$ cat src/rtl/gray_conv_sched.sv
// gray_conv_sched: round-robin scheduler time-sharing one gray-to-binary converter among N_REQ requesters.
// Define GRAY_CONV_SCHED_STATS_EN to add the 16-bit conv_count completed-conversion counter.
module gray_conv_sched #(
  parameter int N_REQ = 4,
  parameter int WIDTH = 4,
  parameter int ID_W  = $clog2(N_REQ)
) (
  input  logic                   clk,
  input  logic                   rst_n,
  input  logic [N_REQ-1:0]       req_valid,
  input  logic [N_REQ*WIDTH-1:0] req_gray,
  output logic [N_REQ-1:0]       req_ready,
  output logic                   rsp_valid,
  input  logic                   rsp_ready,
  output logic [WIDTH-1:0]       rsp_bin,
  output logic [ID_W-1:0]        rsp_id
`ifdef GRAY_CONV_SCHED_STATS_EN
  ,
  output logic [15:0]            conv_count
`endif
);
  typedef enum logic [1:0] {IDLE, CONV, HOLD} state_t;
  state_t           r_state;
  logic [ID_W-1:0]  r_ptr, r_id, w_gid, w_idx;
  logic [WIDTH-1:0] r_gray, w_bin;
  logic             w_any, w_hs;
  // Scan from the highest offset down so the lowest offset from r_ptr wins.
  always_comb begin
    w_any = 1'b0;
    w_gid = '0;
    w_idx = '0;
    for (int k = N_REQ - 1; k >= 0; k--) begin
      w_idx = ID_W'((int'(r_ptr) + k) % N_REQ);
      if (req_valid[w_idx]) begin
        w_any = 1'b1;
        w_gid = w_idx;
      end
    end
  end
  assign req_ready = (rst_n && r_state == IDLE && w_any) ? N_REQ'(1) << w_gid : '0;
  assign w_hs      = |(req_valid & req_ready);
  // Each binary bit is the parity of the gray bits at and above it.
  always_comb begin
    w_bin = '0;
    for (int i = 0; i < WIDTH; i++) w_bin[i] = ^(r_gray >> i);
  end
  always_ff @(posedge clk or negedge rst_n) begin
    if (!rst_n) begin
      r_state   <= IDLE;
      r_ptr     <= '0;
      r_gray    <= '0;
      r_id      <= '0;
      rsp_valid <= 1'b0;
      rsp_bin   <= '0;
      rsp_id    <= '0;
`ifdef GRAY_CONV_SCHED_STATS_EN
      conv_count <= '0;
`endif
    end else begin
      case (r_state)
        IDLE: if (w_hs) begin
          r_gray  <= req_gray[int'(w_gid)*WIDTH +: WIDTH];
          r_id    <= w_gid;
          r_ptr   <= (w_gid == ID_W'(N_REQ - 1)) ? '0 : w_gid + 1'b1;
          r_state <= CONV;
        end
        CONV: begin
          rsp_bin   <= w_bin;
          rsp_id    <= r_id;
          rsp_valid <= 1'b1;
          r_state   <= HOLD;
        end
        HOLD: if (rsp_ready) begin
          rsp_valid <= 1'b0;
          r_state   <= IDLE;
`ifdef GRAY_CONV_SCHED_STATS_EN
          conv_count <= conv_count + 16'd1;
`endif
        end
        default: r_state <= IDLE;
      endcase
    end
  end
endmodule

$ cat config.mk
export PLATFORM = ihp-sg13g2
export DESIGN_NAME = gray_conv_sched
export DESIGN_NICKNAME = d
export VERILOG_FILES = /design/src/rtl/gray_conv_sched.sv
export SDC_FILE = /design/constraint.sdc
export NUM_CORES = 1
export LEC_CHECK = 0
export BUFFER_PORTS_ARGS = -buffer_cell sg13g2_buf_2
export CAP_MARGIN = 20
export CORE_MARGIN = 17
export CORE_UTILIZATION = 30
export DETAILED_ROUTE_END_ITERATION = 16
export GPL_TIMING_DRIVEN = 0
export PLACE_DENSITY = 0.56
export SETUP_SLACK_MARGIN = 0.2
export SLEW_MARGIN = 5
export SYNTH_ARGS = -nofsm -noshare
export SYNTH_HDL_FRONTEND = slang
export SYNTH_SLANG_ARGS = --single-unit
$ cat constraint.sdc
create_clock -name clk -period 0.95 [get_ports clk]
set_input_delay 0.095 -clock clk [delete_from_list [all_inputs] [get_ports clk]]
set_output_delay 0.095 -clock clk [all_outputs]
set_load 0.01 [all_outputs]
==> impl_metrics.ini, run 1 <==
[run_status]
outcome = complete, but fails checks
violations = setup timing

[grt]
grt_max_degree = 9
grt_pass1_wl_um = 5428
grt-ovfl-total = 0
grt_use_total = 0.04202
grt_pass1_vias = 867
antenna_found_initial = 0

[timing]
fmax_ghz = 0.8527
maxSlewViolCount = 0
setup_slack_ps = -222.8
drv_fanout = 0
fin_crit_ps = 1173
maxSlewHeadroom = 0.9129
hold_viol = 0
fin_tns_setup_ps = -1551
finalCritPeriodShare = 1.235
rsz0062_at_grt = yes
hold_ws_ps = 69.23
finClkSkew_ps = 2.220
worstMarginPinSlew_ps = 218.5
setup_viol = 9

[worst_setup_path]
start_kind = flip-flop
arrival_ps = 1080
worstPathMaxFanout = 4
rr_endpoint = r_gray[2]
critPathRequiredTime_ps = 850
crit_chain = mux2_1 -> nor2b_2 -> nor3_2 -> buf_8 -> buf_16 -> nand2b_1 -> nor2_1 -> buf_2
max_stage_delay_ps = 210
worstSetupEndpointType = output pin
slowest_stage = dfrbpq_2
reg2reg_slack_ps = -210
worst-setup-path-type = flip-flop to output pin
r2r_cells = 9
timing.rr.start = r_ptr[1]

[hold_path]
holdCritPathClass = input pin to flip-flop
worstHoldStart = rsp_ready
holdPathStages = 2
hold_end = r_state[1]

[cts]
cts.clk_slew.worst_paths_ps = 40
clk_latency_ps = 180
h-tree-depth = 2
cts_tree = built
cts-buffers-inserted = 5
cts.sinks = 17
hold_buffers = 0
clockRootBuffer = buf_4
cts_buffer_depth = 2

[floorplanning]
die_y_um = 108.1
die_w_um = 108.1
die_area_um2 = 11690
ios = 34
initial_core_util = 0.3123
nWellTaps = 0
num_rows = 19
core_area_um2 = 5274

[logic_synthesis]
syn_area_um2 = 1647
syn_inst = 93
synth.net_count = 116
synthXorXnorAreaFrac = 0.03525
synth-seq-area-share = 0.5056
ys_ff_latch = 17
synth.mux.area_fraction = 0.1344
synthSimpleGateAreaFrac = 0.1707
synth_compound_area_frac = 0.1056
synth.distinct_cells = 21
ys_warn_count = 1
syn_area_per_cell_um2 = 17.71
synth_comb_area_leader = simple AND/OR/NAND/NOR gates

[final_layout]
fin_nets = 181
diodes = 0
layout_commonest_cell = buf_2
area_growth_pct = 48.68
drive_gt1_frac = 0.4843
mostFrequentLayoutCells = 41 x buf_2, 11 x buf_1, 11 x dfrbpq_1

[job]
drv_cap = 0

[route]
drt-total-wl_um = 3508
postRouteAntennaNets = 0
wl_per_cell_um = 22.06
drc = 0
num_vias = 840
drt-initial-drc-count = 29
viasPerCell = 5.283
drt-pass1-iter-count = 4

[placed_design]
dp_hpwl_um = 2565
io_buffers = 33
place.gp.congestion = 0.5664

[pwr]
power_leakage_nw = 192.8
p_per_area_nw_per_um2 = 1376
vdd_drop_max_mv = 9.958
total_power_w = 0.003370
==> synth_stat cells <==
master    instances  area share
dfrbpq_1         17        0.51
nand2_1          12       0.053
mux2_1           10        0.11
nand2b_1          8       0.044
a21oi_1           7       0.039
nor2_1            7       0.031
o21ai_1           6       0.033
inv_1             5       0.017
a22oi_1           4       0.026
xnor2_1           4       0.035
mux2_2            2       0.024
nand3_1           2       0.011
a21o_1            1      0.0077
and2_1            1      0.0055
buf_1             1      0.0044
buf_4             1      0.0088
buf_8             1       0.014
inv_2             1      0.0044
nor2b_2           1      0.0077
nor3_2            1      0.0099
or4_1             1      0.0088
==> worst max-delay path, delay by kind of cell (launching register included) <==
| family | cells | cell delay (ps) |
|---|---|---|
| buffers and inverters | 3 | 250 |
| flip-flops | 1 | 210 |
| multiplexers | 1 | 170 |
| AND/OR/NAND/NOR | 4 | 270 |
==> sequential cells by signal, indices dropped and copies added (netlist names) <==
name       flops
rsp_valid      1
rsp_id         2
r_ptr          2
r_gray         4
r_state        2
r_id           2
rsp_bin        4
==> timing repair <==
| item | CTS | global route |
|---|---|---|
| pin swaps | 11 | 9 |
| setup endpoints to repair | 18 | 17 |
| resized for setup | 28 | 10 |
| setup buffers | 18 | 2 |
==> cell families (layout without fill, tap and decap cells) <==
family / after synthesis / in the layout
simple gates: 33 / 33
compound gates: 18 / 18
buf+inv: 9 / 75
mux: 12 / 12
xor+xnor: 4 / 4
flops: 17 / 17
==> routing by layer <==
| metal | track usage | wire, um |
|---|---|---|
| Metal2 | 0.1106 | 1972 |
| Metal3 | 0.06381 | 1520 |
| Metal5 | 0 | 0 |
| Metal4 | 0 | 15 |
==> worst max path at each step <==
stage	end	start	slack, ps	depth (start not counted)
3_3_place_gp	r_gray[0]	r_ptr[1]	-120	7
6_report	req_ready[0]	r_ptr[1]	-220	8
5_1_grt	r_gray[2]	r_ptr[1]	-290	9
2_1_floorplan	r_gray[0]	r_ptr[1]	-50	7
3_5_place_dp	r_gray[1]	r_ptr[1]	-340	8
4_1_cts	req_ready[0]	r_ptr[1]	-220	8
==> report_power, final <==
| part | internal [W] | switching, W | total, W |
|---|---|---|---|
| Combinational | 0.000864 | 0.000568 | 0.00143 |
| Sequential | 0.00145 | 0.000123 | 0.00157 |
| Clock | 0.000202 | 0.000164 | 0.000367 |
| Total | 0.00251 | 0.000855 | 0.00337 |
==> area by class of cell <==
cell class	count	area, um2
Buffer	3	47.17
Timing Repair Buffer	58	651.4
Fill cell	326	2825
Inverter	6	38.10
Clock inverter	3	16.33
Multi-Input combinational cell	67	780.2
Clock buffer	5	72.58
Sequential cell	17	843.7
==> through the flow <==
stage / cell area [um2] / setup WS, ps / cells / util
global route: 2449 / -294.2 / 159 / 0.4644
detailed placement: 1998 / -338.7 / 131 / 0.3787
floorplan: 1662 / -48.58 / 93 / -
finish: 2449 / -222.8 / 159 / 0.4644
global placement: 1961 / -121.8 / 126 / 0.3719
CTS: 2366 / -224.4 / 157 / 0.4486
Power figures use the tool's default switching activity.
==> inputs of run 2 (changes only) <==
--- a/config.mk
+++ b/config.mk
@@ -6,12 +6,12 @@
 export NUM_CORES = 1
 export LEC_CHECK = 0
 export BUFFER_PORTS_ARGS = -buffer_cell sg13g2_buf_2
-export CAP_MARGIN = 20
-export CORE_MARGIN = 17
-export CORE_UTILIZATION = 30
+export CAP_MARGIN = 40
+export CORE_AREA = 17 17 80 83
 export DETAILED_ROUTE_END_ITERATION = 16
+export DIE_AREA = 0 0 97 100
 export GPL_TIMING_DRIVEN = 0
-export PLACE_DENSITY = 0.56
+export PLACE_DENSITY = 0.74
 export SETUP_SLACK_MARGIN = 0.2
 export SLEW_MARGIN = 5
 export SYNTH_ARGS = -nofsm -noshare
==> run 2 against run 1 <==
The run still ends with setup timing unresolved. Global-route usage increased by 1.4 points. Hold slack improved by 2.1 ps. Clock power decreased by 25%. Utilization increased by 17 points. Clock skew decreased by 0.67 ps. Sequential share of layout area increased by 0.89 points. Die area decreased by 17%. Fmax decreased by 0.68%. Critical path type unchanged. Highest routed layer unchanged.
==> impl_metrics.ini, run 2 (synthesis results as in run 1) <==
[worst_setup_path]
timing.rr.start = r_ptr[1]
crit_end = req_ready[0]
start_kind = flip-flop
critPathRequiredTime_ps = 850
arrival_ps = 1090
worstPathMaxFanout = 5
r2r_cells = 9
worstSetupEndpointType = output pin
worstSetupStartpoint = r_ptr[1]
reg2reg_slack_ps = -230
rr_endpoint = r_gray[1]
worst-setup-path-type = flip-flop to output pin

[timing]
setup_viol = 12
worstMarginPinSlew_ps = 231.4
setup_slack_ps = -230.8
fmax_ghz = 0.8469
fin_crit_ps = 1181
drv_fanout = 0
maxSlewHeadroom = 0.9077
finalCritPeriodShare = 1.243
rsz0062_at_grt = yes
hold_viol = 0
maxSlewViolCount = 0
finClkSkew_ps = 1.547

[cts]
clk_latency_ps = 180
cts_buffer_depth = 2
hold_buffers = 0
cts.clk_slew.worst_paths_ps = 50
clockRootBuffer = buf_2
cts-buffers-inserted = 5
h-tree-depth = 2
cts.sinks = 17
cts_tree = built

[placed_design]
io_buffers = 33
place.gp.congestion = 0.5473
place_ws_ps = -357.8
dp_hpwl_um = 2637

[route]
num_vias = 851
viasPerCell = 5.286
drt-initial-drc-count = 31
drt-pass1-iter-count = 4
postRouteAntennaNets = 0
wl_per_cell_um = 23.00
drc = 0
drt-total-wl_um = 3703

[pwr]
power_leakage_nw = 107.3
p_comb_frac = 0.433
swShare = 0.2666
p_per_area_nw_per_um2 = 1361
p_clk_frac = 0.085
pwr-share-seq = 0.481
vdd_drop_max_mv = 7.271
power.switching_w = 0.0008645
p_int_w = 0.002378

[final_layout]
finish.utilization = 0.6313
mostFrequentLayoutCells = 41 x buf_2, 19 x buf_1, 12 x dfrbpq_1
diodes = 0
fin_nets = 183
area_growth_pct = 44.60
layout_commonest_cell = buf_2
drive_gt1_frac = 0.4286
top_regs = r_gray (4), rsp_bin (4)

[floorplanning]
core_area_um2 = 3774
initial_core_util = 0.4365
die_area_um2 = 9700
die_w_um = 97
ios = 34
nWellTaps = 0
die_y_um = 100
num_rows = 16

[run_status]
violations = setup timing
outcome = complete, but fails checks

[grt]
grt_max_degree = 9
grt_pass1_vias = 878
grt_use_total = 0.05583
antenna_found_initial = 0
grt_pass1_wl_um = 5630
grt-ovfl-total = 0

[job]
drv_cap = 0

[hold_path]
holdCritPathClass = input pin to flip-flop
run 2: worst max-delay path, stage by stage, from the launching register on:
cell      delay [ps]
dfrbpq_2         210
mux2_1           170
nor2b_2           60
nor3_2            50
buf_8             90
buf_16            70
nand2b_2         100
nor2_1            60
buf_2             90
run 2: final cells by class:
| cell class | count | area, um2 |
|---|---|---|
| plain buffers | 3 | 47.17 |
| multi-input cells | 67 | 774.7 |
| inverters | 6 | 38.10 |
| fillers | 185 | 1392 |
| flip-flops and latches | 17 | 841.9 |
| clock buffers | 5 | 45.36 |
| clock inverters | 3 | 16.33 |
| repair buffers | 60 | 618.7 |
run 2: stage by stage:
stage | TNS [ps] | power [W] | hold slack [ps] | std cells | cell area, um2
finish | -2087 | 0.003242 | 71.29 | 161 | 2382
floorplan | -108.6 | 0.002231 | 176.0 | 93 | 1662
global route | -2872 | 0.003435 | 54.09 | 161 | 2382
global placement | -619.9 | 0.002476 | 250.0 | 126 | 1961
detailed placement | -3050 | 0.002541 | 251.3 | 131 | 1998
CTS | -1950 | 0.003101 | 53.78 | 157 | 2297
run 2: power groups by stage:
stage / clock (W) / sequential, W / combinational [W]
4_1_cts: 0.000281 / 0.00156 / 0.00126
3_3_place_gp: 0 / 0.00157 / 0.000909
3_5_place_dp: 0 / 0.00158 / 0.000958
2_1_floorplan: 0 / 0.00157 / 0.000659
6_report: 0.000277 / 0.00156 / 0.00141
5_1_grt: 0.000317 / 0.00159 / 0.00153
run 2: how the worst min path moves through the flow:
stage	from	end	slack (ps)	cells past startpoint
2_1_floorplan	rsp_ready	r_state[1]	180	1
3_3_place_gp	rsp_ready	r_state[1]	250	2
3_5_place_dp	rsp_ready	r_state[1]	250	2
4_1_cts	rsp_ready	r_state[1]	50	2
5_1_grt	rsp_ready	r_state[1]	50	2
6_report	rsp_ready	r_state[1]	70	2
run 2: what timing repair did:
action,4_1_cts,5_1_grt
pin swaps,7,7
setup endpoints to repair,18,18
setup buffers,18,4
gates resized for setup,20,11
cloned,0,0
run 2: layer usage:
metal / GRT usage / up-vias / wire, um
Metal5: 0 / - / 0
Metal2: 0.1604 / 381 / 2257
Metal4: 0 / 0 / 31
Metal3: 0.07596 / 8 / 1415
Metal1: - / 462 / -
==> inputs of run 3 (changes only) <==
--- a/config.mk
+++ b/config.mk
@@ -12,7 +12,7 @@
 export DIE_AREA = 0 0 97 100
 export GPL_TIMING_DRIVEN = 0
 export PLACE_DENSITY = 0.74
-export SETUP_SLACK_MARGIN = 0.2
+export SETUP_SLACK_MARGIN = 0.1
 export SLEW_MARGIN = 5
 export SYNTH_ARGS = -nofsm -noshare
 export SYNTH_HDL_FRONTEND = slang
==> run 3 against run 2 <==
The run still ends with setup timing unresolved. Flip-flop and latch count stayed put. Final cell count is 4.3% lower. Via count is 3.8% lower. Worst setup slack worse by 40 ps. Utilization is 2.7 points lower. Register-to-register slack worse by 30 ps. Hold slack worse by 3.5 ps. Global-route usage is 0.30 points lower. First-iteration DRC count stayed put. Critical path type unchanged. Sequential share of layout area is 1.5 points higher.
==> impl_metrics.ini, run 3 (synthesis results as in run 1) <==
[run_status]
outcome = complete, but fails checks
violations = setup timing

[cts]
cts-buffers-inserted = 5
cts.sinks = 17
hold_buffers = 0
clockRootBuffer = buf_2
h-tree-depth = 2
cts_buffer_depth = 2
clk_latency_ps = 180
cts_tree = built
cts.clk_slew.worst_paths_ps = 60

[timing]
drv_fanout = 0
fin_tns_setup_ps = -2352
setup_viol = 12
maxSlewViolCount = 0
rsz0062_at_grt = yes
maxSlewHeadroom = 0.9062
setup_slack_ps = -270.5
finClkSkew_ps = 3.101
fin_crit_ps = 1221
fmax_ghz = 0.8193
hold_ws_ps = 67.78
finalCritPeriodShare = 1.285
hold_viol = 0
worstMarginPinSlew_ps = 235.1

[worst_setup_path]
reg2reg_slack_ps = -260
worst-setup-path-type = flip-flop to output pin
worstSetupEndpointType = output pin
start_kind = flip-flop
rr_endpoint = r_gray[1]
critPathRequiredTime_ps = 850
worstPathMaxFanout = 4
timing.rr.start = r_ptr[1]
arrival_ps = 1130
r2r_cells = 9

[route]
route.metal4.wl_um = 76
wl_metal2_um = 2066
num_vias = 819
viasPerCell = 5.318
drc = 0
postRouteAntennaNets = 0
drt-initial-drc-count = 31
drt-total-wl_um = 3471
drt-pass1-iter-count = 4
wl_metal3_um = 1328
wl_per_cell_um = 22.54

[floorplanning]
initial_core_util = 0.4365
die_y_um = 100
num_rows = 16
ios = 34
die_area_um2 = 9700
nWellTaps = 0
die_w_um = 97
core_area_um2 = 3774

[pwr]
power.switching_w = 0.0008135
total_power_w = 0.003061
swShare = 0.2658
p_int_w = 0.002247
p_clk_frac = 0.091
pwr-share-seq = 0.513
p_per_area_nw_per_um2 = 1343
p_comb_frac = 0.396
vdd_drop_max_mv = 9.301
power_leakage_nw = 111.2

[final_layout]
stdcell_count = 154
diodes = 0
area_growth_pct = 38.33
mostFrequentLayoutCells = 40 x buf_2, 15 x buf_1, 13 x dfrbpq_1
drive_gt1_frac = 0.4221
layout_commonest_cell = buf_2
fillers = 188
finish.utilization = 0.6038
top_regs = r_gray (4), rsp_bin (4)
fin_nets = 176

[hold_path]
worstHoldStart = rsp_ready
hold_end = r_state[1]
holdCritPathClass = input pin to flip-flop
holdPathStages = 2

[placed_design]
place.gp.congestion = 0.5137
place_inst = 131
io_buffers = 33
dp_hpwl_um = 2561

[grt]
grt-ovfl-total = 0
grt_pass1_wl_um = 5356
grt_max_degree = 9
antenna_found_initial = 0
grt_use_total = 0.05282
grt_pass1_vias = 856

[job]
drv_cap = 0
run 3: worst max-delay path: stages (launching register included):
cell and delay [ps]:
dfrbpq_2 230, nand2_1 90, a21oi_1 130, nor3_2 80, buf_8 90, buf_16 70, nand2b_2 110, nor2_2 50
buf_2 90
run 3: worst max-delay path by stage:
stage / from / to / slack [ps]
3_3_place_gp: r_ptr[1] / r_gray[1] / -120
4_1_cts: r_ptr[1] / req_ready[0] / -270
2_1_floorplan: r_ptr[1] / r_gray[0] / -50
5_1_grt: r_ptr[1] / req_ready[0] / -380
6_report: r_ptr[1] / req_ready[0] / -270
3_5_place_dp: r_ptr[1] / r_gray[1] / -350
run 3: power by group through the flow:
| stage | clock network, W | registers (W) | logic, W |
|---|---|---|---|
| 5_1_grt | 0.000318 | 0.00160 | 0.00133 |
| 3_3_place_gp | 0 | 0.00157 | 0.000900 |
| 6_report | 0.000278 | 0.00157 | 0.00121 |
| 3_5_place_dp | 0 | 0.00158 | 0.000954 |
| 2_1_floorplan | 0 | 0.00157 | 0.000651 |
| 4_1_cts | 0.000285 | 0.00157 | 0.00108 |
run 3: cell type report:
type,instances,area [um2],share of cell area
plain buffers,3,45.36,0.01990
repair buffers,53,517.1,0.2269
flip-flops and latches,17,840.1,0.3686
clock inverters,3,16.33,0.007166
inverters,6,38.10,0.01672
clock buffers,5,45.36,0.01990
multi-input cells,67,776.6,0.3408
run 3: through the flow:
step           area (um2)  setup WS [ps]
2_1_floorplan        1653         -49.38
3_3_place_gp         1952         -119.1
3_5_place_dp         1989         -345.0
4_1_cts              2146         -273.2
5_1_grt              2279         -379.8
6_report             2279         -270.5
run 3: per-layer routing:
layer,track usage,vias to the layer above,share of wire
Metal5,0,-,0
Metal4,0,0,0.022
Metal3,0.07482,13,0.38
Metal2,0.1476,360,0.60
Metal1,-,446,-
run 3: what timing repair did:
action / 4_1_cts / 5_1_grt
gates cloned: 0 / 0
resized for setup: 12 / 12
setup buffers: 4 / 11
pin swaps: 1 / 5
setup endpoints to repair: 15 / 13
